===== src/rtl/ddr_cmd_initiator_if.sv =====
// Host-side request/response bundle for the DDR command initiator.
// The master drives requests; the slave (the initiator) returns ready and read data.
interface ddr_cmd_initiator_if #(
    parameter int BGWIDTH      = 2,
    parameter int BAWIDTH      = 2,
    parameter int ADDRWIDTH    = 17,
    parameter int COLWIDTH     = 10,
    parameter int DEVICE_WIDTH = 4,
    parameter int BL           = 8
);
    logic                         req_valid;
    logic                         req_ready;
    logic                         req_write;
    logic [BGWIDTH-1:0]           req_bg;
    logic [BAWIDTH-1:0]           req_ba;
    logic [ADDRWIDTH-1:0]         req_row;
    logic [COLWIDTH-1:0]          req_col;
    logic [BL*DEVICE_WIDTH-1:0]   req_wdata;
    logic                         rsp_valid;
    logic [BL*DEVICE_WIDTH-1:0]   rsp_rdata;

    modport master (
        output req_valid, req_write, req_bg, req_ba, req_row, req_col, req_wdata,
        input  req_ready, rsp_valid, rsp_rdata
    );

    modport slave (
        input  req_valid, req_write, req_bg, req_ba, req_row, req_col, req_wdata,
        output req_ready, rsp_valid, rsp_rdata
    );
endinterface


===== src/rtl/ddr_cmd_initiator.sv =====
// Closed-page DDR command initiator: one ACT / RD-or-WR / PRE sequence per request,
// with a write burst driver, read burst capture and a whole-datapath halt freeze.
module ddr_cmd_initiator #(
    parameter int BGWIDTH      = 2,
    parameter int BAWIDTH      = 2,
    parameter int ADDRWIDTH    = 17,
    parameter int COLWIDTH     = 10,
    parameter int DEVICE_WIDTH = 4,
    parameter int BL           = 8,
    parameter int TRCD         = 4,
    parameter int TCL          = 4,
    parameter int TCWL         = 2,
    parameter int TWR          = 2,
    parameter int TRP          = 4
) (
    input  logic                    clk,
    input  logic                    reset,
    input  logic                    halt,
    ddr_cmd_initiator_if.slave      host,
    output logic [2:0]              cmd,
    output logic [BGWIDTH-1:0]      bg,
    output logic [BAWIDTH-1:0]      ba,
    output logic [ADDRWIDTH-1:0]    row,
    output logic [COLWIDTH-1:0]     column,
    output logic [DEVICE_WIDTH-1:0] dq_o,
    output logic                    dq_oe,
    input  logic [DEVICE_WIDTH-1:0] dq_i,
    output logic                    dqs_t,
    output logic                    dqs_c
);
    localparam logic [2:0] CMD_NOP = 3'd0;
    localparam logic [2:0] CMD_ACT = 3'd1;
    localparam logic [2:0] CMD_RD  = 3'd2;
    localparam logic [2:0] CMD_WR  = 3'd3;
    localparam logic [2:0] CMD_PRE = 3'd4;

    function automatic int max_of(input int a, input int b);
        return (a > b) ? a : b;
    endfunction

    localparam int MAX_T  = max_of(max_of(max_of(TRCD, TCL), max_of(TCWL, TWR)), TRP);
    localparam int CNT_W  = (MAX_T > 1) ? $clog2(MAX_T) : 1;
    localparam int BEAT_W = (BL > 1) ? $clog2(BL) : 1;
    localparam logic [BEAT_W-1:0] BEAT_LAST = BEAT_W'(BL - 1);

    typedef enum logic [3:0] {
        S_IDLE, S_ACT, S_TRCD_WAIT, S_CAS, S_DATA_WAIT,
        S_BURST, S_TWR_WAIT, S_PRE, S_TRP_WAIT
    } state_t;

    state_t                   state_reg, state_next;
    logic [CNT_W-1:0]         cnt_reg, cnt_next;
    logic [BEAT_W-1:0]        beat_reg;
    logic                     lat_write_reg;
    logic [COLWIDTH-1:0]      lat_col_reg;
    logic [BL*DEVICE_WIDTH-1:0] lat_wdata_reg;
    logic [BGWIDTH-1:0]       bg_reg;
    logic [BAWIDTH-1:0]       ba_reg;
    logic [ADDRWIDTH-1:0]     row_reg;
    logic [COLWIDTH-1:0]      col_reg;
    logic [DEVICE_WIDTH-1:0]  rbeat_reg [BL];
    logic [DEVICE_WIDTH-1:0]  wbeat     [BL];
    logic [BL*DEVICE_WIDTH-1:0] rdata_packed;
    logic                     burst_wr;

    genvar gi;
    generate
        for (gi = 0; gi < BL; gi++) begin : g_beats
            assign wbeat[gi] = lat_wdata_reg[gi*DEVICE_WIDTH +: DEVICE_WIDTH];
            assign rdata_packed[gi*DEVICE_WIDTH +: DEVICE_WIDTH] = rbeat_reg[gi];
        end
    endgenerate

    assign host.rsp_rdata = rdata_packed;
    assign bg     = bg_reg;
    assign ba     = ba_reg;
    assign row    = row_reg;
    assign column = col_reg;

    always_ff @(posedge clk) begin
        if (reset) state_reg <= S_IDLE;
        else       state_reg <= state_next;
    end

    // Each wait state is loaded with (cycles in state - 1) on entry; a timing
    // value that leaves no extra wait cycles skips its wait state entirely.
    always_comb begin
        state_next = state_reg;
        cnt_next   = cnt_reg;
        if (!halt) begin
            case (state_reg)
                S_IDLE: if (host.req_valid) state_next = S_ACT;
                S_ACT: begin
                    if (TRCD > 1) begin
                        state_next = S_TRCD_WAIT;
                        cnt_next   = CNT_W'(TRCD - 2);
                    end else begin
                        state_next = S_CAS;
                    end
                end
                S_TRCD_WAIT: begin
                    if (cnt_reg == '0) state_next = S_CAS;
                    else               cnt_next   = cnt_reg - 1'b1;
                end
                S_CAS: begin
                    if (lat_write_reg ? (TCWL > 1) : (TCL > 1)) begin
                        state_next = S_DATA_WAIT;
                        cnt_next   = lat_write_reg ? CNT_W'(TCWL - 2) : CNT_W'(TCL - 2);
                    end else begin
                        state_next = S_BURST;
                    end
                end
                S_DATA_WAIT: begin
                    if (cnt_reg == '0) state_next = S_BURST;
                    else               cnt_next   = cnt_reg - 1'b1;
                end
                S_BURST: begin
                    if (beat_reg == BEAT_LAST) begin
                        if (lat_write_reg && (TWR > 0)) begin
                            state_next = S_TWR_WAIT;
                            cnt_next   = CNT_W'(TWR - 1);
                        end else begin
                            state_next = S_PRE;
                        end
                    end
                end
                S_TWR_WAIT: begin
                    if (cnt_reg == '0) state_next = S_PRE;
                    else               cnt_next   = cnt_reg - 1'b1;
                end
                S_PRE: begin
                    if (TRP > 1) begin
                        state_next = S_TRP_WAIT;
                        cnt_next   = CNT_W'(TRP - 2);
                    end else begin
                        state_next = S_IDLE;
                    end
                end
                S_TRP_WAIT: begin
                    if (cnt_reg == '0) state_next = S_IDLE;
                    else               cnt_next   = cnt_reg - 1'b1;
                end
                default: state_next = S_IDLE;
            endcase
        end
    end

    always_ff @(posedge clk) begin
        if (reset) begin
            cnt_reg       <= '0;
            beat_reg      <= '0;
            lat_write_reg <= 1'b0;
            lat_col_reg   <= '0;
            lat_wdata_reg <= '0;
            bg_reg        <= '0;
            ba_reg        <= '0;
            row_reg       <= '0;
            col_reg       <= '0;
            for (int i = 0; i < BL; i++) rbeat_reg[i] <= '0;
        end else if (!halt) begin
            cnt_reg <= cnt_next;
            if (state_reg == S_IDLE && host.req_valid) begin
                lat_write_reg <= host.req_write;
                lat_col_reg   <= host.req_col;
                lat_wdata_reg <= host.req_wdata;
                bg_reg        <= host.req_bg;
                ba_reg        <= host.req_ba;
                row_reg       <= host.req_row;
            end
            if (state_next == S_CAS && state_reg != S_CAS) col_reg <= lat_col_reg;
            if (state_reg == S_BURST && beat_reg != BEAT_LAST) beat_reg <= beat_reg + 1'b1;
            else                                               beat_reg <= '0;
            if (state_reg == S_BURST && !lat_write_reg) rbeat_reg[beat_reg] <= dq_i;
        end
    end

    assign burst_wr = (state_reg == S_BURST) && lat_write_reg && !halt;

    always_comb begin
        cmd            = CMD_NOP;
        host.req_ready = (state_reg == S_IDLE) && !halt;
        host.rsp_valid = (state_reg == S_PRE) && !lat_write_reg && !halt;
        dq_oe          = burst_wr;
        dq_o           = burst_wr ? wbeat[beat_reg] : '0;
        dqs_t          = burst_wr && !beat_reg[0];
        dqs_c          = burst_wr && beat_reg[0];
        if (!halt) begin
            case (state_reg)
                S_ACT:   cmd = CMD_ACT;
                S_CAS:   cmd = lat_write_reg ? CMD_WR : CMD_RD;
                S_PRE:   cmd = CMD_PRE;
                default: cmd = CMD_NOP;
            endcase
        end
    end
endmodule


===== src/flat_wrapper.sv =====
// flat-port wrapper written by rule: the top's interface ports become plain ports
module ddr_cmd_initiator_flat 
#(
    parameter int BGWIDTH      = 2,
    parameter int BAWIDTH      = 2,
    parameter int ADDRWIDTH    = 17,
    parameter int COLWIDTH     = 10,
    parameter int DEVICE_WIDTH = 4,
    parameter int BL           = 8,
    parameter int TRCD         = 4,
    parameter int TCL          = 4,
    parameter int TCWL         = 2,
    parameter int TWR          = 2,
    parameter int TRP          = 4
)
  (clk, reset, halt, cmd, bg, ba, row, column, dq_o, dq_oe, dq_i, dqs_t, dqs_c, host_req_valid, host_req_write, host_req_bg, host_req_ba, host_req_row, host_req_col, host_req_wdata, host_req_ready, host_rsp_valid, host_rsp_rdata);
  ddr_cmd_initiator_if #(.BGWIDTH(BGWIDTH), .BAWIDTH(BAWIDTH), .ADDRWIDTH(ADDRWIDTH), .COLWIDTH(COLWIDTH), .DEVICE_WIDTH(DEVICE_WIDTH), .BL(BL)) host_i ();
  input  logic clk;
  input  logic reset;
  input  logic halt;
  output logic [2:0] cmd;
  output logic [BGWIDTH-1:0] bg;
  output logic [BAWIDTH-1:0] ba;
  output logic [ADDRWIDTH-1:0] row;
  output logic [COLWIDTH-1:0] column;
  output logic [DEVICE_WIDTH-1:0] dq_o;
  output logic dq_oe;
  input  logic [DEVICE_WIDTH-1:0] dq_i;
  output logic dqs_t;
  output logic dqs_c;
  input wire logic [$bits(host_i.req_valid)-1:0] host_req_valid;
  input wire logic [$bits(host_i.req_write)-1:0] host_req_write;
  input wire logic [$bits(host_i.req_bg)-1:0] host_req_bg;
  input wire logic [$bits(host_i.req_ba)-1:0] host_req_ba;
  input wire logic [$bits(host_i.req_row)-1:0] host_req_row;
  input wire logic [$bits(host_i.req_col)-1:0] host_req_col;
  input wire logic [$bits(host_i.req_wdata)-1:0] host_req_wdata;
  output wire logic [$bits(host_i.req_ready)-1:0] host_req_ready;
  output wire logic [$bits(host_i.rsp_valid)-1:0] host_rsp_valid;
  output wire logic [$bits(host_i.rsp_rdata)-1:0] host_rsp_rdata;
  assign host_i.req_valid = host_req_valid;
  assign host_i.req_write = host_req_write;
  assign host_i.req_bg = host_req_bg;
  assign host_i.req_ba = host_req_ba;
  assign host_i.req_row = host_req_row;
  assign host_i.req_col = host_req_col;
  assign host_i.req_wdata = host_req_wdata;
  assign host_req_ready = host_i.req_ready;
  assign host_rsp_valid = host_i.rsp_valid;
  assign host_rsp_rdata = host_i.rsp_rdata;
  ddr_cmd_initiator #(.BGWIDTH(BGWIDTH), .BAWIDTH(BAWIDTH), .ADDRWIDTH(ADDRWIDTH), .COLWIDTH(COLWIDTH), .DEVICE_WIDTH(DEVICE_WIDTH), .BL(BL), .TRCD(TRCD), .TCL(TCL), .TCWL(TCWL), .TWR(TWR), .TRP(TRP)) u_core (.clk(clk), .reset(reset), .halt(halt), .host(host_i), .cmd(cmd), .bg(bg), .ba(ba), .row(row), .column(column), .dq_o(dq_o), .dq_oe(dq_oe), .dq_i(dq_i), .dqs_t(dqs_t), .dqs_c(dqs_c));
endmodule

===== config.mk =====
export PLATFORM = ihp-sg13g2
export DESIGN_NAME = ddr_cmd_initiator_flat
export DESIGN_NICKNAME = d
export VERILOG_FILES = /design/src/rtl/ddr_cmd_initiator_if.sv /design/src/rtl/ddr_cmd_initiator.sv /design/src/flat_wrapper.sv
export SDC_FILE = /design/constraint.sdc
export NUM_CORES = 1
export LEC_CHECK = 0
export BUFFER_PORTS_ARGS = -buffer_cell sg13g2_buf_4
export CAP_MARGIN = 30
export CORE_MARGIN = 35
export CORE_UTILIZATION = 50
export DETAILED_ROUTE_END_ITERATION = 12
export PLACE_DENSITY = 0.76
export SLEW_MARGIN = 20
export SYNTH_ARGS = -nofsm -noshare
export SYNTH_HDL_FRONTEND = slang
export SYNTH_SLANG_ARGS = --single-unit

===== constraint.sdc =====
create_clock -name clk -period 2.33 [get_ports clk]
set_input_delay 0.466 -clock clk [delete_from_list [all_inputs] [get_ports clk]]
set_output_delay 0.466 -clock clk [all_outputs]
set_load 0.05 [all_outputs]

---- Word level (Yosys, flattened, before mapping) ----
Memories as Yosys holds them, arrays and structs flattened.
Index checks and enable logic that the tools add are counted.
storage, ports and cells
  memory bits (writable) .................. 32
  register bits after elaboration ......... 83
  memories ................................ 1
  logic and storage cells ................. 85
  output and inout port bits .............. 75
operators by class
  reduce and logical (&&, ||, !) cells .... 23
  equality and inequality tests ........... 15
  $lt $le $gt $ge ......................... 1
  multiplexer cells ....................... 31
  bitwise logic cells ..................... 2
  $add $sub $neg .......................... 2
memory list
  memory            words  width  rd ports  clocked after Yosys merged registers in  wr ports  RTL line                 text
  u_core.rbeat_reg  8      4      8         0                                        8         ddr_cmd_initiator.sv:61  logic [DEVICE_WIDTH-1:0] rbeat_reg [BL];
operator list
  operator                                                                  number
  4-bit two-way mux                                                         11
  4-bit one-hot mux with 9 select lines                                     1
  4-bit by 3-bit == test with 1-bit output (second input constant)          4
  4-bit binary-select mux with 3-bit select                                 1
  4-bit by 2-bit == test with 1-bit output (second input constant)          3
  1-bit logical AND                                                         11
  1-bit two-way mux                                                         9
  3-bit two-way mux                                                         3
  3-bit one-hot mux with 3 select lines                                     1
  2-bit two-way mux                                                         4
  2-bit one-hot mux with 4 select lines                                     1
  4-bit OR reduction                                                        2
  5-bit AND reduction                                                       1
  4-bit by 1-bit == test with 1-bit output (second input constant)          1
  4-bit == test (second input constant)                                     1
  4-bit >= comparator (second input constant)                               1
  4-bit logical NOT                                                         1
  2-bit by 1-bit inequality test with 1-bit output (second input constant)  2
  4-bit by 2-bit inequality test with 1-bit output (second input constant)  1
  3-bit NOT with 4-bit output                                               1
  2-bit AND reduction                                                       2
  4-bit nonzero test                                                        1
  3-bit by 1-bit adder with 3-bit output (second input constant)            1
  3-bit == test (second input constant)                                     1
  other kinds (7)                                                           9

---- Longest topological paths before layout ----
Gate-level depths: netlist of run 1.
  depth in word-level cells ............... 8
  mapped depth ............................ 8
  mapped depth without buffers ............ 6

---- Worst setup path before layout of run 1 ----
OpenSTA, ideal clock, no wires.
  path kind ............................... input-to-output
  start ................................... input port halt
  end ..................................... output port dqs_c
  stages on the path ...................... 5
  data required time ...................... 1.864 ns
  data arrival time ....................... 1.327 ns
  setup slack ............................. 0.537 ns
  path through ............................ buf_1 nor2_1 nand2_2 inv_1 and2_1
between the ends
  word-level cells in the longest chain between the ends .. 3
ends and longest elaborated chain
  what                RTL line                  text
  start: declaration  flat_wrapper.sv:20        input logic halt;
  1-bit logical NOT   -
  1-bit logical AND   ddr_cmd_initiator.sv:177  assign burst_wr = (state_reg == S_BURST) && lat_write_reg && !halt;
  net dq_oe           flat_wrapper.sv:27        output logic dq_oe;
  1-bit logical AND   ddr_cmd_initiator.sv:186  dqs_c = burst_wr && beat_reg[0];
  end: declaration    flat_wrapper.sv:30        output logic dqs_c;
The timed path passes the listed nets, and every way through them passes these cells.

---- Worst setup path in the final report of run 1 ----
  start ................................... register u_core.state_reg[0]
  end ..................................... output port dq_o[0]
between the ends
  word-level cells in the longest chain between the ends .. 4
ends and longest elaborated chain
  what                                      RTL line                  text
  start: declaration                        ddr_cmd_initiator.sv:51   state_t state_reg, state_next;
  start signal: assignment                  ddr_cmd_initiator.sv:82   else state_reg <= state_next;
  4-bit by 3-bit == test with 1-bit output  ddr_cmd_initiator.sv:177
  1-bit logical AND (2 in series)           ddr_cmd_initiator.sv:177
  4-bit two-way mux                         ddr_cmd_initiator.sv:184  dq_o = burst_wr ? wbeat[beat_reg] : '0;
  end: declaration                          flat_wrapper.sv:26        output logic [DEVICE_WIDTH-1:0] dq_o;
No other way between the ends.

==> results of run 1 <==
==> worst register-to-register path: cells and delay by family, from the launching register on <==
| family | cells | stage delay (ns) |
|---|---|---|
| DFF | 1 | 0.23 |
| buffers and inverters | 4 | 0.77 |
| and+or+nand+nor | 4 | 0.57 |
| AOI/OAI and AO/OA | 1 | 0.09 |
==> cell families after synthesis <==
logic type	count (synthesis)
other	1
muxes	40
AOI/OAI and AO/OA	108
DFF	115
buffers and inverters	66
xor gates and xnor gates	2
and+or+nand+nor	255
==> power by group <==
group / switching [W] / internal, W
Sequential: 0.0000243 / 0.00276
Combinational: 0.000187 / 0.000138
Clock: 0.000805 / 0.00205
Total: 0.00102 / 0.00494
==> layout make-up <==
cell class	count	area, um2
inverter	9	49.0
multi-input combinational	405	3970
timing repair buffer	198	2510
fill	915	5510
sequential	115	5630
clock buffer	49	1500
tie	115	835
clock inverter	13	70.8
==> final timing paths <==
kind	endpoint	cells past startpoint	slack, ns	start
worst max-delay path	dq_o[0]	7	0.29	u_core.state_reg[0]
worst min-delay path	u_core.row[13]	3	0.27	host_req_row[13]
worst max register to register	u_core.lat_wdata_reg[10]	9	0.54	u_core.state_reg[1]
worst min register to register	u_core.column[1]	2	0.29	u_core.lat_col_reg[1]
==> through the flow <==
step	std cells	hold slack [ns]
2_1_floorplan	701	0.273
3_3_place_gp	842	0.278
3_5_place_dp	842	0.285
4_1_cts	904	0.259
5_1_grt	904	0.240
6_report	904	0.274
==> Yosys cell counts, types with 2 or more instances <==
| master | n | area [um2] |
|---|---|---|
| nand2_1 | 146 | 1060 |
| dfrbpq_1 | 115 | 5630 |
| a21oi_1 | 88 | 798 |
| nor2b_1 | 40 | 363 |
| mux2_1 | 35 | 635 |
| buf_1 | 23 | 167 |
| nand2b_1 | 15 | 136 |
| nor2_1 | 14 | 102 |
| buf_2 | 13 | 118 |
| nand3_1 | 11 | 99.8 |
| buf_4 | 10 | 145 |
| buf_8 | 9 | 212 |
| inv_1 | 9 | 49.0 |
| o21ai_1 | 9 | 81.6 |
| a22oi_1 | 6 | 65.1 |
| mux4_1 | 5 | 191 |
| and2_1 | 4 | 36.3 |
| nand4_1 | 4 | 43.5 |
| a21o_1 | 3 | 38.1 |
| and3_1 | 3 | 38.1 |
| nand3b_1 | 3 | 38.1 |
| nor3_1 | 3 | 27.2 |
| or2_1 | 3 | 27.2 |
| a221oi_1 | 2 | 29.0 |
| nand2_2 | 2 | 21.8 |
| nor2b_2 | 2 | 25.4 |
| nor3_2 | 2 | 32.7 |
| xor2_1 | 2 | 29.0 |
==> routing by layer <==
layer	track usage	routed length (um)	up-vias
Metal1	-	-	2547
Metal2	0.185	13600	2125
Metal3	0.107	10300	59
Metal4	0.000573	417	0
Metal5	0	0	-
==> out/results.tsv, run 1 <==
stage	metric	value	unit
route	drcViolationCount	0	
sta	slew_violations	0	
worst_setup_path	startpoint_type	flip-flop	
route	vias	4731	
clocking	cts-root-buf	buf_8	
placed_design	io_buffers	146	
sta	worstMarginPinSlew	0.369	ns
route	finalWirelength	24300	um
clocking	clk_latency	0.36	ns
logic_synthesis	synth_cells	587	
sta	hold_viol_final	0	
grt	grt_first_pass_wirelength	36500	um
clocking	cts_buffer_depth	3	
worst_setup_path	critical_path.top_delay_family	simple AND/OR/NAND/NOR gates	
sta	rsz0062_at_grt	false	
logic_synthesis	muxShareOfSynthArea	0.0797	
route	first_iter_violations	265	
worst_setup_path	crit_buf_inv	2	
clocking	postCtsHoldBufs	0	
logic_synthesis	synth_comb_area_leader	simple AND/OR/NAND/NOR gates	
floorplan	taps	0	
worst_setup_path	worstPathArrival	1.57	ns
finish	final_common_cell	buf_4	
logic_synthesis	ys.flop_type	dfrbpq_1	
grt	antenna_found_initial	0	
logic_synthesis	syn_avg_cell_area	17.6	um2
finish	layout_common_cells	buf_4 (147), nand2_1 (146), dfrbpq_1 (115), tiehi (115), a21oi_1 (88)	
sta	fin_crit_sh	0.875	
power	peakVddDrop	17.8	mV
clocking	postCtsSetupBuffers	0	
floorplan	dieHeight	214	um
run	cap_violations	0	
finish	diodes	0	
finish	final_area	0.0146	mm2
sta	drv_fanout	1	
sta	relSlewSlack	0.853	
run_status	status	finished, violations left	
power	power	0.00596	W
logic_synthesis	synth_xor_xnor_area_share	0.00280	
placed_design	place_area	0.0130	mm2
floorplan	io_pins	147	
finish	fin_util	0.726	
floorplan	fp-row-count	37	
clocking	path_clk_slew	0.02	ns
grt	overflow	0	
power	p_leak	459	nW
route	drt_first_pass_iters	4	
sta	max_freq	490	MHz
clocking	post_cts_resized	0	
sta	setup_tns	0	ns
worst_setup_path	crit_path_end_kind	output pin	
grt	grt_pass1_vias	5042	
sta	skew	0.00880	ns
grt	grtUsageTotal	0.0711	
finish	nets	965	
worst_setup_path	crit_fanout	8	
clocking	cts_buffers	49	
power	p_per_area	409	mW/mm2
sta	worst_slack	0.291	ns
logic_synthesis	yosys.area_share.simple	0.203	
worst_setup_path	required	1.86	ns
route	drt.antenna.violating_nets	0	
logic_synthesis	synth_compound_area_frac	0.0977	
placed_design	gp_congestion	0.558	
run_status	violations	fanout limit	
placed_design	hpwl	19600	um
worst_setup_path	crit_type	flip-flop to output pin	
logic_synthesis	ys_seq_area_frac	0.544	
clocking	cts_sinks	115	
route	routed_via_density	5.23	
logic_synthesis	synth_area	0.0104	mm2
floorplan	start_util	0.516	
logic_synthesis	ys_ff_latch	115	
floorplan	die_area	0.0458	mm2
grt	grt_max_degree	17	
placed_design	place_ws	0.528	ns
worst_hold_path	min_path_type	input port to flip-flop	
worst_setup_path	crit_slowest_cell	nor2b_2	
clocking	cts_tree	done	
clocking	htreeDepth	5	
finish	final_layout_size_suffix_gt1_frac	0.227	
logic_synthesis	yosysWarnings	1	
floorplan	core_area	0.0201	mm2
worst_setup_path	slowest_delay	0.22	ns
logic_synthesis	yosysUniqueCellTypes	34	
finish	area_growth	40.6	%
worst_setup_path	cpMostUsedCell	nand2_2	
sta	period_minus_slack	2.04	ns
worst_setup_path	path_cells	nor2b_2, nand2_2, nor2_1, nand2_2, inv_1, and2_1, buf_4	
floorplan	die_w	214	um
route	wl_per_cell	26.9	um
sta	finalSetupViolCount	0	
No activity file was read; power rests on OpenSTA's default activity.
==> run 2, diff against run 1 <==
ABC_AREA = 1   (was default)
PLACE_DENSITY = 0.77   (was 0.76)
REMOVE_ABC_BUFFERS = 1   (was default)
==> run 2 against run 1 <==
  * The run still ends with fanout limit unresolved
  * Clock power about the same
  * Synthesized area fell by 4.8%
  * Combinational power is 27% higher
  * Clock skew decreased by 0.0020 ns
  * Count of clock-buffer cells in the layout is the same
  * Core utilization is 2.5 points higher
  * Die area fell by 3.2%
  * Non-clock buffer count decreased by 13
  * Design area down 1.7%
  * Critical path type unchanged
==> out/results.tsv, run 2 <==
stage	metric	value	unit	change
run_status	status	finished, violations left		
run_status	violations	fanout limit		
placed_design	gp_congestion	0.587		+5.2%
finish	diodes	0		unchanged
worst_setup_path	worstPathArrival	1.63	ns	+0.06 ns
grt	grt_pass1_vias	5139		+1.9%
finish	layout_common_cells	buf_4 (146), dfrbpq_1 (115), tiehi (115)		
sta	worstMarginPinSlew	0.293	ns	-0.0762 ns
route	first_iter_violations	292		+10%
sta	rsz0062_at_grt	false		
finish	nets	1008		+4.5%
worst_setup_path	crit_slowest_cell	nor2_1		
worst_setup_path	r2r_cells	11		+2
clocking	post_cts_resized	0		unchanged
floorplan	fp-row-count	36		-2.7%
floorplan	die_area	0.0443	mm2	-3.2%
power	p_leak	420	nW	-8.4%
clocking	cts_tree	done		
grt	grtUsageTotal	0.0729		+0.00180
clocking	postCtsHoldBufs	0		unchanged
sta	fin_crit_sh	0.897		+0.0222
clocking	path_clk_slew	0.02	ns	about the same
sta	max_freq	478	MHz	-2.5%
worst_setup_path	cpMostUsedCell	inv_1		
logic_synthesis	syn_avg_cell_area	16.0	um2	-9.6%
floorplan	taps	0		unchanged
worst_setup_path	r2r-end	u_core.row[16]		
route	drt.antenna.violating_nets	0		unchanged
route	vias	5032		+6.4%
placed_design	place_ws	0.458	ns	-0.0699 ns
placed_design	io_buffers	146		unchanged
clocking	clk_latency	0.36	ns	about the same
worst_setup_path	rr_startpoint	u_core.state_reg[3]		
power	p_per_area	426	mW/mm2	+4.0%
logic_synthesis	synth_common_cells	dfrbpq_1 (115), o21ai_1 (106), inv_1 (91)		
grt	overflow	0		unchanged
placed_design	hpwl	19300	um	-1.5%
sta	setup_tns	0	ns	unchanged
worst_setup_path	critical_path.top_delay_family	simple AND/OR/NAND/NOR gates		
floorplan	start_util	0.517		+0.00108
finish	final_area	0.0143	mm2	-1.7%
logic_synthesis	ys_top_cells_by_area	dfrbpq_1 (57%), o21ai_1 (9.8%), a21oi_1 (7.5%)		
logic_synthesis	synth_cells	618		+5.3%
sta	finalSetupViolCount	0		unchanged
clocking	cts_sinks	115		unchanged
finish	final_common_cell	buf_4		
worst_setup_path	crit_type	flip-flop to output pin		
sta	worst_slack	0.239	ns	-0.0517 ns
clocking	postCtsSetupBuffers	0		unchanged
logic_synthesis	yosysMostFrequentCell	dfrbpq_1		
sta	slew_violations	0		unchanged
logic_synthesis	yosysWarnings	1		unchanged
logic_synthesis	ys_ff_latch	115		unchanged
route	drcViolationCount	0		unchanged
worst_hold_path	hold_end	u_core.cnt_reg[1]		
worst_setup_path	crit_buf_inv	3		+1
worst_setup_path	path_cells	inv_1, nor2_1, nand2_1, inv_1, a221oi_1, a21oi_1, buf_4		
worst_setup_path	startpoint_type	flip-flop		
sta	skew	0.00682	ns	-0.00197 ns
route	finalWirelength	24600	um	+1.2%
worst_hold_path	worstHoldPathCells	2		-1
worst_setup_path	crit_path_end_kind	output pin		
placed_design	place_area	0.0127	mm2	-2.0%
route	routed_via_density	5.31		+1.5%
finish	fin_cells	947		+4.8%
clocking	cts_buffer_depth	3		unchanged
floorplan	dieHeight	210	um	-1.6%
logic_synthesis	ys_seq_area_frac	0.571		+0.0273
logic_synthesis	yosysUniqueCellTypes	27		-21%
route	wl_per_cell	26.0	um	-3.4%
clocking	htreeDepth	5		unchanged
worst_hold_path	min_path_type	input port to flip-flop		
route	drt_first_pass_iters	5		+1
worst_setup_path	slowest_delay	0.26	ns	+0.04 ns
grt	grt_max_degree	17		unchanged
logic_synthesis	ys.flop_type	dfrbpq_1		
clocking	cts-root-buf	buf_8		
sta	period_minus_slack	2.09	ns	+0.0517 ns
finish	fin_util	0.750		+0.0247
power	peakVddDrop	5.15	mV	-71%
run	cap_violations	0		unchanged
grt	antenna_found_initial	0		unchanged
floorplan	io_pins	147		unchanged
sta	hold_viol_final	0		unchanged
worst_setup_path	required	1.86	ns	about the same
worst_setup_path	r2r_slack	0.54	ns	about the same
placed_design	dp_cells	885		+5.1%
logic_synthesis	netlist.area_leader.share	0.571		+0.0273
floorplan	die_w	210	um	-1.6%
logic_synthesis	synth_area	0.00986	mm2	-4.8%
sta	relSlewSlack	0.883		+0.0304
clocking	cts_buffers	49		unchanged
finish	area_growth	45.1	%	
sta	drv_fanout	1		unchanged
finish	final_layout_size_suffix_gt1_frac	0.246		+0.0193
logic_synthesis	yosysTopAreaCell	dfrbpq_1		
floorplan	core_area	0.0191	mm2	-5.0%
grt	grt_first_pass_wirelength	36900	um	+1.1%
worst_hold_path	hold_start	reset		
worst_setup_path	crit_fanout	6		-2
-- run 2: changes by cell type in the layout (fill, tap and decap cells not counted), sizes merged, moves of 3 or more --
| cell | change |
|---|---|
| a21oi | -7 |
| and3 | -3 |
| buf | -13 |
| inv | +92 |
| mux2 | -35 |
| mux4 | -5 |
| nand2 | -79 |
| nand3 | +3 |
| nand3b | -3 |
| nand4 | -4 |
| nor2 | +32 |
| nor2b | -29 |
| nor3 | +6 |
| o21ai | +97 |
-- run 2: where the power goes --
part	internal (W)	switching, W
Combinational	0.000161	0.000250
Clock	0.00205	0.000794
Sequential	0.00280	0.0000347
Total	0.00501	0.00108
-- run 2: per-layer routing --
layer   global-route usage  part of all wire  vias up  wire (um)
Metal2               0.174              0.51     2279      12400
Metal4                   0             0.031        0        760
Metal5                   0                 0        -          0
Metal1                   -                 -     2637          -
Metal3               0.122              0.46      116      11400
-- run 2: cells by family (layout without fill, tap and decap cells) --
family | Yosys count | count (layout) | share of synthesized area
AOI/OAI and AO/OA | 198 | 198 | 0.186
and+or+nand+nor | 171 | 171 | 0.148
buffers and inverters | 133 | 348 | 0.0944
DFF | 115 | 115 | 0.571
other | 1 | 115 | 0.000736
-- run 2: how the worst max path moves through the flow --
stage,from,end,slack [ns],cells after the start
floorplan,halt,u_core.lat_col_reg[0],-0.14,6
global placement,halt,u_core.row[5],0.54,10
detailed placement,halt,u_core.row[6],0.46,10
CTS,u_core.beat_reg[1],dq_o[3],0.24,7
global route,u_core.beat_reg[1],dq_o[3],0.12,7
finish,u_core.beat_reg[1],dq_o[3],0.24,7
-- run 2: through the flow --
step | total power, W | hold WS [ns]
after CTS | 0.00611 | 0.245
after detailed placement | 0.00326 | 0.283
after global routing | 0.00626 | 0.244
after floorplan | 0.00307 | 0.271
after global placement | 0.00325 | 0.281
final | 0.00609 | 0.260
-- run 2: final cells by class --
type | instances | area (um2)
Clock buffer | 49 | 1500
Fill cell | 831 | 4760
Multi-Input combinational cell | 369 | 3290
Sequential cell | 115 | 5630
Tie cell | 115 | 835
Inverter | 101 | 572
Timing Repair Buffer | 185 | 2400
Clock inverter | 13 | 70.8
==> run 3, diff against run 2 <==
==> constraint.sdc (replaced) <==
create_clock -name clk -period 2.33 [get_ports clk]
set_input_delay 0.1165 -clock clk [delete_from_list [all_inputs] [get_ports clk]]
set_output_delay 0.1165 -clock clk [all_outputs]
set_load 0.05 [all_outputs]
==> run 3 against run 2 <==
  * The run still ends with fanout limit unresolved
  * Power grew 1.4%
  * Clock skew shrank 0.0021 ns
  * Core utilization grew 5.6 points
  * Cell count grew 7.0%
  * Sequential power is essentially flat
  * Sequential cell count is the same
  * Via count grew 9.4%
  * Critical path depth grew 4
  * Die area is the same
  * Largest cell class unchanged
  * Largest power group unchanged
==> out/results.tsv, run 3 (synthesized netlist as in run 2, its figures left out) <==
stage	metric	value	unit	change
run_status	violations	fanout limit		
worst_setup_path	rr_startpoint	u_core.state_reg[3]		
clocking	cts_buffer_depth	3		unchanged
finish	fin_util	0.806		+0.0559
sta	slew_violations	0		unchanged
placed_design	hpwl	19400	um	+0.18%
grt	overflow	0		unchanged
clocking	htreeDepth	5		unchanged
worst_hold_path	hold_start	reset		
route	drt.antenna.violating_nets	0		unchanged
clocking	path_clk_slew	0.02	ns	about the same
worst_hold_path	min_path_type	input port to flip-flop		
route	wl_metal2	14700	um	+18%
run_status	status	finished, violations left		
worst_setup_path	crit_type	flip-flop to flip-flop		
worst_hold_path	worstHoldPathCells	4		+2
worst_setup_path	crit_fanout	8		+2
grt	grt_first_pass_wirelength	41300	um	+12%
worst_setup_path	r2r_slack	0.56	ns	+0.02 ns
finish	layout_common_cells	buf_4 (146), dfrbpq_1 (115), tiehi (115)		
worst_hold_path	hold_end	u_core.rbeat_reg[7][0]		
floorplan	io_pins	147		unchanged
route	drt_first_pass_iters	4		-1
sta	skew	0.00472	ns	-0.00210 ns
worst_setup_path	cpMostUsedCell	buf_1		
clocking	cts-root-buf	buf_8		
grt	grtUsagemetal2	0.204		+0.0306
clocking	cts_buffers	49		unchanged
worst_setup_path	r2r_cells	11		unchanged
power	power	0.00618	W	+1.4%
route	drcViolationCount	0		unchanged
finish	nets	1074		+6.5%
grt	grt_util_metal3	0.128		+0.00515
worst_setup_path	slowest_delay	0.23	ns	-0.03 ns
grt	grt-busiest-layer	Metal2		
finish	fillerInstances	707		-15%
finish	final_layout_size_suffix_gt1_frac	0.229		-0.0170
sta	relSlewSlack	0.891		+0.00797
worst_setup_path	worstPathArrival	1.99	ns	+0.36 ns
sta	finalSetupViolCount	0		unchanged
route	first_iter_violations	338		+16%
sta	rsz0062_at_grt	false		
clocking	clk_latency	0.36	ns	about the same
grt	grt_max_degree	17		unchanged
sta	worstMarginPinSlew	0.273	ns	-0.0200 ns
finish	final_common_cell	buf_4		
route	wl_per_cell	27.5	um	+5.7%
power	p_leak	383	nW	-8.8%
worst_setup_path	crit_path_end_kind	flip-flop		
sta	drv_fanout	1		unchanged
power	peakVddDrop	8.18	mV	+59%
sta	max_freq	565	MHz	+18%
worst_setup_path	r2r-end	u_core.row[11]		
route	finalWirelength	27800	um	+13%
floorplan	die_area	0.0443	mm2	unchanged
worst_setup_path	crit_slowest_cell	dfrbpq_1		
worst_setup_path	path_cells	nor2_1, inv_1, nor2_1, nand2_2, nor2b_2, buf_1, buf_1, buf_1, buf_1, o21ai_1, a21oi_1		
run	cap_violations	0		unchanged
floorplan	die_w	210	um	unchanged
floorplan	fp-row-count	36		unchanged
grt	antenna_found_initial	0		unchanged
grt	grt_use_metal4	0.00377		+0.00377
placed_design	io_buffers	146		unchanged
sta	hold_viol_final	0		unchanged
finish	diodes	0		unchanged
route	vias	5504		+9.4%
worst_setup_path	crit_buf_inv	5		+2
sta	period_minus_slack	1.77	ns	-0.322 ns
finish	area_growth	55.9	%	
clocking	cts_tree	done		
sta	setup_tns	0	ns	unchanged
floorplan	dieHeight	210	um	unchanged
route	dr_wl_metal4	1130	um	+49%
clocking	postCtsSetupBuffers	0		unchanged
sta	fin_crit_sh	0.759		-0.138
route	wl_metal3	12000	um	+5.3%
worst_setup_path	startpoint_type	flip-flop		
power	p_per_area	402	mW/mm2	-5.6%
floorplan	core_area	0.0191	mm2	unchanged
floorplan	taps	0		unchanged
route	routed_via_density	5.43		+2.3%
placed_design	gp_congestion	0.593		+1.1%
floorplan	start_util	0.517		unchanged
worst_setup_path	critical_path.top_delay_family	buffers and inverters		
grt	grtUsageTotal	0.0820		+0.00908
worst_setup_path	required	2.55	ns	+0.69 ns
grt	grt_pass1_vias	5673		+10%
clocking	cts_sinks	115		unchanged
[run 3: how the worst max path moves through the flow]
stage	from	slack [ns]	to	depth (start not counted)
after floorplan	u_core.state_reg[3]	-0.07	u_core.lat_col_reg[0]	8
after global placement	u_core.state_reg[3]	0.83	u_core.row[12]	11
after detailed placement	u_core.state_reg[3]	0.70	u_core.row[11]	11
after CTS	u_core.beat_reg[0]	0.57	dq_o[0]	9
after global routing	u_core.beat_reg[1]	0.44	dq_o[3]	7
final	u_core.state_reg[3]	0.56	u_core.row[11]	11
[run 3: routing by layer]
| layer | share of wire | vias up |
|---|---|---|
| Metal1 | - | 2757 |
| Metal2 | 0.53 | 2566 |
| Metal3 | 0.43 | 179 |
| Metal4 | 0.041 | 2 |
| Metal5 | 0.00011 | - |
[run 3: per-stage QoR]
step                instances  setup slack, ns  instance area (um2)  hold WS (ns)
finish                   1013            0.561                15400        0.0352
global route             1013            0.436                15400        0.0398
CTS                      1013            0.572                15400        0.0226
detailed placement        886            0.698                12700         0.282
global placement          886            0.827                12700         0.280
floorplan                 700          -0.0687                10300         0.169
[run 3: layout make-up]
type	count	area, um2	share of cell area
Clock buffer	49	1500	0.0978
Timing Repair Buffer	251	3470	0.226
Sequential cell	115	5630	0.366
Inverter	101	572	0.0372
Clock inverter	13	70.8	0.00460
Tie cell	115	835	0.0543
Multi-Input combinational cell	369	3290	0.214
[run 3: repair_timing]
item	4_1_cts	5_1_grt
setup endpoints to repair	0	0
hold endpoints to repair	67	0
hold buffers	65	0
resized for setup	0	0
[run 3: where the power goes]
part | switching (W) | internal [W] | total (W)
Combinational | 0.000279 | 0.000219 | 0.000499
Clock | 0.000791 | 0.00205 | 0.00284
Sequential | 0.0000362 | 0.00280 | 0.00284
[run 3: tightest hold or removal path, stage by stage]
cell	delay, ns
buf_4	0.08
nor2_1	0.08
nand2_1	0.05
o21ai_1	0.04
